**src/rtl/bin_conv3x3_stream.sv**
```systemverilog
// Streaming 3x3 binary (XNOR-popcount) convolution over a raster-order 1-bit image.
// Emits one thresholded bit per interior window, registered, one cycle after the accepting edge.
module bin_conv3x3_stream #(
  parameter int W  = 32,
  parameter int H  = 32,
  parameter int CB = 5,
  parameter int RB = 5
) (
  input  logic       iCLK,
  input  logic       iRSTn,
  input  logic       iEN,
  input  logic       iCLR,
  input  logic       iDATA,
  input  logic [8:0] iWEIGHT,
  input  logic [3:0] iTHR,
  output logic       oDATA,
  output logic       oVALID,
  output logic       oDONE
);

  logic [CB-1:0] col_q, col_d;
  logic [RB-1:0] row_q, row_d;
  logic [W-1:0]  lb1_q;  // row r-1, indexed by column
  logic [W-1:0]  lb2_q;  // row r-2, indexed by column
  logic [8:0]    win_q, win_d;
  logic          data_q, data_d;
  logic          valid_q, valid_d;
  logic          done_q, done_d;

  logic          accept;
  logic          col_last, row_last;
  logic          tap1, tap2;
  logic [2:0]    new_col;
  logic [8:0]    match;
  logic [3:0]    pc;
  logic          result;
  logic          out_fire;

  assign accept   = iEN & ~iCLR;
  assign col_last = (col_q == CB'(W - 1));
  assign row_last = (row_q == RB'(H - 1));
  assign tap1     = lb1_q[col_q];
  assign tap2     = lb2_q[col_q];
  // Right-hand window column, top (oldest line) at index 0.
  assign new_col  = {iDATA, tap1, tap2};

  genvar gi;
  generate
    for (gi = 0; gi < 3; gi++) begin : g_win_row
      assign win_d[3*gi + 0] = win_q[3*gi + 1];
      assign win_d[3*gi + 1] = win_q[3*gi + 2];
      assign win_d[3*gi + 2] = new_col[gi];
    end
  endgenerate

  assign match = ~(win_d ^ iWEIGHT);

  always_comb begin
    pc = '0;
    for (int k = 0; k < 9; k++) begin
      pc = pc + 4'(match[k]);
    end
  end

  assign result   = (pc >= iTHR);
  assign out_fire = accept && (row_q >= RB'(2)) && (col_q >= CB'(2));

  always_comb begin
    col_d   = col_q;
    row_d   = row_q;
    valid_d = out_fire;
    data_d  = out_fire & result;
    done_d  = out_fire & row_last & col_last;
    if (accept) begin
      if (col_last) begin
        col_d = '0;
        row_d = row_last ? '0 : row_q + RB'(1);
      end else begin
        col_d = col_q + CB'(1);
      end
    end
  end

  always_ff @(posedge iCLK or negedge iRSTn) begin
    if (!iRSTn) begin
      col_q   <= '0;
      row_q   <= '0;
      lb1_q   <= '0;
      lb2_q   <= '0;
      win_q   <= '0;
      data_q  <= 1'b0;
      valid_q <= 1'b0;
      done_q  <= 1'b0;
    end else if (iCLR) begin
      col_q   <= '0;
      row_q   <= '0;
      lb1_q   <= '0;
      lb2_q   <= '0;
      win_q   <= '0;
      data_q  <= 1'b0;
      valid_q <= 1'b0;
      done_q  <= 1'b0;
    end else begin
      col_q   <= col_d;
      row_q   <= row_d;
      data_q  <= data_d;
      valid_q <= valid_d;
      done_q  <= done_d;
      if (accept) begin
        win_q        <= win_d;
        lb1_q[col_q] <= iDATA;
        lb2_q[col_q] <= tap1;
      end
    end
  end

  assign oDATA  = data_q;
  assign oVALID = valid_q;
  assign oDONE  = done_q;

endmodule

```
**config.mk**
```make
export PLATFORM = asap7
export DESIGN_NAME = bin_conv3x3_stream
export DESIGN_NICKNAME = d
export VERILOG_FILES = /design/src/rtl/bin_conv3x3_stream.sv
export SDC_FILE = /design/constraint.sdc
export NUM_CORES = 1
export LEC_CHECK = 0
export BUFFER_PORTS_ARGS = -buffer_cell BUFx2_ASAP7_75t_R
export CAP_MARGIN = 20
export CELL_PAD_IN_SITES_DETAIL_PLACEMENT = 1
export CELL_PAD_IN_SITES_GLOBAL_PLACEMENT = 1
export CORE_MARGIN = 1.2
export CORE_UTILIZATION = 30
export CORNER = TC
export DETAILED_ROUTE_END_ITERATION = 12
export HOLD_SLACK_MARGIN = 12.0
export PLACE_DENSITY = 0.5
export SLEW_MARGIN = 10
export SYNTH_ARGS = -nofsm -noshare
export SYNTH_HDL_FRONTEND = slang
export SYNTH_SLANG_ARGS = --single-unit
```
**constraint.sdc**
```tcl
# times in ps, capacitances in fF
create_clock -name iCLK -period 1960 [get_ports iCLK]
set_clock_uncertainty 5 [all_clocks]
set_input_delay 392 -clock iCLK [delete_from_list [all_inputs] [get_ports iCLK]]
set_output_delay 392 -clock iCLK [all_outputs]
set_load 0.5 [all_outputs]
```
==> reports/summary.txt, run 1 <==
WL/cell: 2.56 µm
Post-CTS Setup Bufs: 0
nets@finish: 626
Initial Util: 31.0%
CTS Hold Bufs: 0
Tightest Pin Transition: 184 ps
final setup TNS: 0 ps
RSZ-0062 raised after global routing: false
M3 WL: 923 µm
Die Ht: 17.9 µm
Setup Viol. Count Final: 0
PwrDens: 1070 nW/µm²
P_leak: 54.8 nW
DRC viols: 0
Synthesis Warnings: 1
Max-slew headroom: 42.6%
FF+latch count, synth: 83
Power, Total: 0.0855 mW
Synth-to-Final Area Change: 10.2%
GRT overflow: 0
number of global-route vias before repair: 4896
max-cap violations: 0
Crit Path Class: in -> reg
die area: 321 µm²
sequential share of the synthesized area: 43.5%
router iterations before antenna repair: 3
peak supply drop: 0.000333 V
crit-path max FO: 3
drt first-iter violations: 142
Tot GR Track Use: 7.06%
Clk pin slew, worst setup/hold paths: 26 ps
Cell variety after synth: 34
status: completed
IO Port Bufs: 20
Top FF cell, synth: DFFASRHQNx1
H-tree depth: 3
Fillers: 1343
Worst Path Required: 2002 ps
row cnt: 56
Mapped Area: 72.3 µm²
fin. max-slew vios: 0
asr flop ratio synth: 100%
via/cell ratio: 7.17
CP Capture Type: flip-flop
CTS Buf Count: 9
Core ar.: 234 µm²
crit path launch type: input pin
CTS Sinks: 83
Cells after Synth: 520
CTS tree: done
I/O pins: 21
final hold viol count: 0
crit path DAT: 909 ps
first-pass GRT wire length: 2830 µm
width of the die: 17.9 µm
wl on M2: 825 µm
final WL: 1850 µm
ANT cells: 0
fmax: 1.15 GHz
proportion of layout cells with a drive suffix above 1: 21.7%
worst skew pair latency: 66 ps
Root Buffer: BUFx4
Resize count post-CTS: 0
vias: 5162
final worst-path cycle share: 44.2%
Synth Area per Inst: 0.139 µm²
hpwl dp: 1230 µm
routability cong.: 0.545
clk buf depth: 2
antenna viol nets, final: 0
largest net degree at the start of global routing: 56
Final min period: 867 ps
routed wl M4: 67 µm
hold crit path type: reg -> reg
## layout by cell type, fill, tap and decap left out, types with 12 or more instances in the layout
master,netlist,layout
DFFASRHQNx1,83,83
AND3x1,28,28
NOR2x1,32,32
TIEHIx1,1,83
BUFx2,24,21
INVx1,70,70
AOI21x1,12,12
AND2x2,21,21
OA211x2,30,30
NAND2x1,54,54
AO32x1,39,39
AO21x1,33,33
## path summary, 6_finish.rpt
check,start,end,slack [ps],cells after the start
hold reg to reg,lb2_q[0]$_DFFE_PN0P_,lb2_q[0]$_DFFE_PN0P_,62,2
max in group asynchronous,iRSTn,lb1_q[18]$_DFFE_PN0P_,1466,2
setup reg to reg,col_q[2]$_DFFE_PN0P_,oDATA$_DFF_PN0_,1111,15
min in group asynchronous,iRSTn,oDATA$_DFF_PN0_,337,1
setup / recovery,iWEIGHT[1],oDATA$_DFF_PN0_,1093,12
hold / removal,lb2_q[0]$_DFFE_PN0P_,lb2_q[0]$_DFFE_PN0P_,62,2
## cells in the mapped netlist (2+ instances only)
cell	number	share of area, %
AND2x2	21	2.5
AND3x1	28	3.4
AND4x1	10	1.4
AO21x1	33	4.0
AO32x1	39	6.3
AO33x2	10	2.0
AOI21x1	12	1.9
BUFx2	24	2.4
BUFx3	2	0.24
BUFx4f	3	0.48
BUFx6f	6	1.2
DFFASRHQNx1	83	44
FAx1	5	1.4
INVx1	70	4.2
NAND2x1	54	6.5
NOR2x1	32	3.9
OA211x2	30	4.8
OA21x2	4	0.56
OA33x2	3	0.60
OAI21x1	4	0.65
OR2x2	5	0.60
OR3x1	8	0.97
OR4x1	8	1.1
OR5x1	5	0.81
XNOR2x2	4	0.89
XOR2x2	9	2.0
## critical path: stages
cell     delay (ps)
BUFx2            16
XOR2x2           29
FAx1             71
FAx1             75
FAx1             44
FAx1             88
XNOR2x2          49
OA211x2          33
AO21x1           29
OAI21x1          14
AND5x1           42
OA21x2           23
## where the power goes
| part | internal, mW | switching [mW] |
|---|---|---|
| Combinational | 0.00799 | 0.0142 |
| Clock | 0.0169 | 0.0179 |
| Sequential | 0.0282 | 0.000397 |
## layout make-up
cell class	instances	area [µm²]	area share, %
clock buffer	14	1.75	2.20
clock inverter	2	0.175	0.220
inverter	71	3.13	3.94
multi-input combinational	329	34.2	43.0
sequential	83	31.5	39.5
tap	112	3.27	4.10
tie	83	3.63	4.56
timing repair buffer	26	1.98	2.49
## registers in the layout, indices dropped and copies added (netlist names)
name    flops
lb2_q      32
win_q       6
oDONE       1
oDATA       1
oVALID      1
lb1_q      32
row_q       5
col_q       5
## cell families after synthesis
kind of cell / Yosys count / share of synthesized area, %
DFF: 83 / 43.5
xor gates and xnor gates: 13 / 2.88
other: 1 / 0.0605
buffers and inverters: 107 / 9.05
AOI/OAI and AO/OA: 136 / 21.1
and+or+nand+nor: 174 / 21.8
adders and majority gates: 6 / 1.59
## routing by layer
| metal | global-route usage [%] | up-vias | part of all wire (%) |
|---|---|---|---|
| M7 | 0 | - | 0 |
| M2 | 17.0 | 3082 | 45 |
| M1 | - | 1904 | - |
| M3 | 14.4 | 154 | 50 |
| M5 | 1.66 | 0 | 1.6 |
| M6 | 0 | 0 | 0 |
| M4 | 1.24 | 22 | 3.6 |
## metrics by stage
stage	hold slack (ps)	cells	utilization, %	setup WS (ps)	cell area (µm²)
detailed placement	62.9	704	33.3	1026	77.7
CTS	62.2	720	34.1	1095	79.7
global placement	63.1	704	33.3	1042	77.7
global route	65.6	720	34.1	1073	79.7
floorplan	61.1	602	-	1078	75.9
finish	62.1	720	34.1	1093	79.7
No activity file was read; power rests on OpenSTA's default activity.
==> run 2, diff against run 1 <==
- clock period: 1960 -> 900 ps (I/O delays scaled with it)
==> run 2 against run 1 <==
  * Design area is 0.26% higher
  * Via count is 3.9% higher
  * Sequential power is 120% higher
  * Clock power is 100% higher
  * Core utilization is 0.088 points higher
  * Critical path type is now reg -> reg
  * Highest routed layer unchanged
==> reports/summary.txt, run 2 (synthesis gave the netlist of run 1 again) <==
Initial Util: 31.0%
via/cell ratio: 7.43
CP Capture Type: flip-flop
final worst-path cycle share: 89.9%
Placement Setup Slack: 95.4 ps
most frequent cells in the layout: DFFASRHQNx1, TIEHIx1, INVx1
Crit Path Class: reg -> reg
final WL: 1870 µm
Max-slew headroom: 41.0%
number of global-route vias before repair: 4974
row cnt: 56
RSZ-0062 raised after global routing: false
crit-path max FO: 33
Post-Layout Cell Count: 722
WL/cell: 2.59 µm
PwrDens: 2270 nW/µm²
CTS Hold Bufs: 0
H-tree depth: 3
Worst Path Required: 944 ps
Synth-to-Final Area Change: 10.4%
fmax: 1.24 GHz
P_leak: 55.4 nW
fin. max-slew vios: 0
max incr delay on CP: 108 ps
die area: 321 µm²
router iterations before antenna repair: 4
ANT cells: 0
hold crit path type: reg -> reg
vias: 5365
CTS Sinks: 83
CTS Buf Count: 9
Crit path max-delay family: simple AND/OR/NAND/NOR gates
Tot GR Track Use: 7.11%
Post-CTS Setup Bufs: 0
crit path DAT: 853 ps
CP max stage cell: DFFASRHQNx1
clk buf depth: 2
I/O pins: 21
nets@finish: 630
GRT overflow: 0
Core ar.: 234 µm²
worst skew pair latency: 66 ps
R2R setup slack: 91 ps
peak supply drop: 0.000632 V
proportion of layout cells with a drive suffix above 1: 22.0%
most frequent cell on the critical path: FAx1
Root Buffer: BUFx4
first-pass GRT wire length: 2830 µm
Final Cell Area: 79.9 µm²
routability cong.: 0.556
hpwl dp: 1270 µm
antenna viol nets, final: 0
Resize count post-CTS: 0
max-cap violations: 0
crit path launch type: flip-flop
IO Port Bufs: 20
largest net degree at the start of global routing: 48
crit path cell chain: NOR2x1 -> AND3x1 -> AO33x2 -> OR5x1 -> OR2x6 -> XOR2x2 -> FAx1 -> FAx1 -> FAx1 -> XNOR2x2 -> OA211x2 -> AO21x1 -> OAI21x1 -> AND5x1 -> OA21x2
drt first-iter violations: 165
Clk pin slew, worst setup/hold paths: 25 ps
Tightest Pin Transition: 189 ps
Die Ht: 17.9 µm
DRC viols: 0
status: completed
dpl cell area: 78.1 µm²
width of the die: 17.9 µm
largest registers: lb1_q x32, lb2_q x32, win_q x6
Setup Viol. Count Final: 0
DP Cell Count: 708
final hold viol count: 0
final setup TNS: 0 ps
WP buf/inv: 0
Final min period: 809 ps
Power, Total: 0.182 mW
Fillers: 1339
CTS tree: done
final setup margin: 90.8 ps
## run 2: cell count changes in the layout (fill, tap and decap cells not counted), sizes merged
cell,before,now
INV,73,72
BUF,40,43
## run 2: final timing paths
check / startpoint / endpoint / cells past startpoint
min in group asynchronous: iRSTn / oDATA$_DFF_PN0_ / 1
min reg2reg: lb2_q[0]$_DFFE_PN0P_ / lb2_q[0]$_DFFE_PN0P_ / 2
min: lb2_q[0]$_DFFE_PN0P_ / lb2_q[0]$_DFFE_PN0P_ / 2
max: col_q[4]$_DFFE_PN0P_ / oDATA$_DFF_PN0_ / 15
max in group asynchronous: iRSTn / lb2_q[17]$_DFFE_PN0P_ / 2
max reg2reg: col_q[4]$_DFFE_PN0P_ / oDATA$_DFF_PN0_ / 15
## run 2: metrics by stage
step | utilization, % | hold WS [ps]
2_1_floorplan | - | 61.1
3_3_place_gp | 33.5 | 63.2
3_5_place_dp | 33.5 | 63.6
4_1_cts | 34.2 | 62.7
5_1_grt | 34.2 | 64.8
6_report | 34.2 | 62.3
## run 2: worst min-delay path: stages (launching register included)
cell	delay (ps)
DFFASRHQNx1	55
INVx1	10
AO32x1	20
## run 2: power breakdown
part / switching, mW / internal [mW]
Sequential: 0.00151 / 0.0614
Clock: 0.0370 / 0.0342
Combinational: 0.0298 / 0.0177
Total: 0.0682 / 0.113
## run 2: cell type report
type | instances | area, µm² | area share, %
clock buffer | 13 | 1.65 | 2.06
tie | 83 | 3.63 | 4.55
timing repair buffer | 30 | 2.39 | 2.99
clock inverter | 1 | 0.0729 | 0.0913
multi-input combinational | 329 | 34.2 | 42.9
inverter | 71 | 3.13 | 3.93
sequential | 83 | 31.5 | 39.4
tap | 112 | 3.27 | 4.09
## run 2: layer usage
metal / up-vias / track usage (%) / wire length [µm]
M1: 1910 / - / -
M3: 197 / 14.4 / 938
M7: - / 0 / 0
M2: 3228 / 16.9 / 806
M6: 0 / 0 / 0
M4: 30 / 1.31 / 84
M5: 0 / 1.90 / 38
==> run 3, diff against run 2 <==
- clock period: 900 -> 800 ps (I/O delays scaled with it)
==> run 3 against run 2 <==
  * Sequential power up 12%
  * Via count down 0.39%
  * Final cell count up 0.83%
  * Clock-buffer cell count up 2
  * Die area unchanged
  * Register-to-register slack worse by 54 ps
  * Non-clock buffer count up 4
  * Worst hold slack worse by 0.28 ps
  * Global-route usage down 0.073 points
  * Total power up 11%
  * First-iteration DRC count down 10%
  * Design area up 0.37%
  * Critical path type unchanged
  * Critical endpoint unchanged
==> reports/summary.txt, run 3 (synthesis gave the netlist of run 1 again) <==
RSZ-0062 raised after global routing: false
Root Buffer: BUFx4
DRC viols: 0
nets@finish: 634
WP buf/inv: 2
CTS tree: done
PwrDens: 2510 nW/µm²
Synth-to-Final Area Change: 10.8%
hpwl dp: 1260 µm
max incr delay on CP: 79 ps
Reg2Reg Depth: 16
wl on M2: 840 µm
most frequent cell on the critical path: FAx1
proportion of layout cells with a drive suffix above 1: 22.7%
Die Ht: 17.9 µm
crit path DAT: 808 ps
Setup Viol. Count Final: 0
largest net degree at the start of global routing: 55
CP max stage cell: FAx1
number of global-route vias before repair: 4848
Post-CTS Setup Bufs: 0
r2r endpoint: oDATA$_DFF_PN0_
Core ar.: 234 µm²
crit path from: col_q[1]$_DFFE_PN0P_
Max-slew headroom: 25.3%
via/cell ratio: 7.34
crit path cell chain: BUFx6f -> INVx3 -> NAND2x1 -> AO33x2 -> OR5x1 -> OR2x6 -> XOR2x2 -> FAx1 -> FAx1 -> FAx1 -> XNOR2x2 -> OA211x2 -> AO21x1 -> OAI21x1 -> AND5x1 -> OA21x2
vias: 5344
R2R setup slack: 37 ps
Tightest Pin Transition: 239 ps
Fillers: 1343
router iterations before antenna repair: 3
Crit path max-delay family: adder cells
routed wl M4: 75 µm
CTS Sinks: 83
drt first-iter violations: 148
P_leak: 55.9 nW
crit-path max FO: 34
crit path to: oDATA$_DFF_PN0_
H-tree depth: 3
Crit Path Class: reg -> reg
final setup TNS: 0 ps
clk buf depth: 2
antenna viol nets, final: 0
GRT overflow: 0
Final Cell Area: 80.1 µm²
Clk pin slew, worst setup/hold paths: 26 ps
first-pass GRT wire length: 2820 µm
most frequent cells in the layout: DFFASRHQNx1, TIEHIx1, INVx1
crit path launch type: flip-flop
worst skew pair latency: 66 ps
die area: 321 µm²
row cnt: 56
max-cap violations: 0
peak supply drop: 0.000767 V
fin. max-slew vios: 0
I/O pins: 21
final hold viol count: 0
final worst-path cycle share: 95.3%
Final min period: 763 ps
final WL: 1860 µm
Initial Util: 31.0%
Resize count post-CTS: 0
Worst path depth: 16
routability cong.: 0.569
WL/cell: 2.56 µm
dpl cell area: 78.5 µm²
status: completed
Worst Path Required: 845 ps
CTS Buf Count: 9
largest registers: lb1_q x32, lb2_q x32, win_q x6
worst flop-to-flop path startpoint: col_q[1]$_DFFE_PN0P_
hold crit path type: reg -> reg
width of the die: 17.9 µm
Tot GR Track Use: 7.04%
CTS Hold Bufs: 0
fmax: 1.31 GHz
IO Port Bufs: 20
ANT cells: 0
CP Capture Type: flip-flop
M3 WL: 919 µm
run 3: cell count changes in the layout (fill, tap and decap cells not counted), sizes merged:
cell / delta
BUF: +6
run 3: layer usage:
metal	global-route usage (%)	part of all wire (%)
M2	17.4	45
M3	14.0	49
M4	1.38	4.0
M5	1.37	1.4
M6	0	0
M7	0	0
run 3: final cells by class:
class / count / area [µm²] / share of cell area [%]
Tap cell: 112 / 3.27 / 4.07
Sequential cell: 83 / 31.5 / 39.3
Clock buffer: 15 / 1.59 / 1.98
Inverter: 71 / 3.13 / 3.91
Multi-Input combinational cell: 329 / 34.2 / 42.7
Clock inverter: 1 / 0.0729 / 0.0910
Timing Repair Buffer: 34 / 2.74 / 3.42
Tie cell: 83 / 3.63 / 4.53
run 3: how the worst min path moves through the flow:
stage | startpoint | endpoint | slack [ps] | cells past startpoint
2_1_floorplan | lb2_q[16]$_DFFE_PN0P_ | lb2_q[16]$_DFFE_PN0P_ | 61 | 2
3_3_place_gp | lb2_q[0]$_DFFE_PN0P_ | lb2_q[0]$_DFFE_PN0P_ | 63 | 2
3_5_place_dp | lb1_q[0]$_DFFE_PN0P_ | lb1_q[0]$_DFFE_PN0P_ | 63 | 2
4_1_cts | lb1_q[0]$_DFFE_PN0P_ | lb1_q[0]$_DFFE_PN0P_ | 62 | 2
5_1_grt | lb1_q[0]$_DFFE_PN0P_ | lb1_q[0]$_DFFE_PN0P_ | 65 | 2
6_report | lb1_q[0]$_DFFE_PN0P_ | lb1_q[0]$_DFFE_PN0P_ | 62 | 2
run 3: worst register-to-register path: cells and delay by family, from the launching register on:
family / cells / stage delay, ps
adders and majority gates: 3 / 195
and+or+nand+nor: 4 / 155
AOI/OAI and AO/OA: 5 / 137
xor gates and xnor gates: 2 / 96
buffers and inverters: 2 / 88
DFF: 1 / 72
run 3: report_power, final:
part	leakage, nW	internal (mW)	total (mW)	switching [mW]
clock network	1.97	0.0350	0.0771	0.0421
registers	11.8	0.0690	0.0702	0.00112
logic	42.2	0.0201	0.0540	0.0339
run 3: per-stage QoR:
step | total power, mW | utilization, % | instances | hold slack [ps] | setup slack, ps
floorplan | 0.120 | - | 602 | 61.1 | 109
detailed placement | 0.127 | 33.6 | 712 | 62.9 | 45.3
finish | 0.201 | 34.3 | 728 | 62.0 | 37.2
global route | 0.210 | 34.3 | 728 | 64.6 | 11.3
global placement | 0.126 | 33.6 | 712 | 63.0 | 61.5
CTS | 0.204 | 34.3 | 728 | 62.2 | 41.5
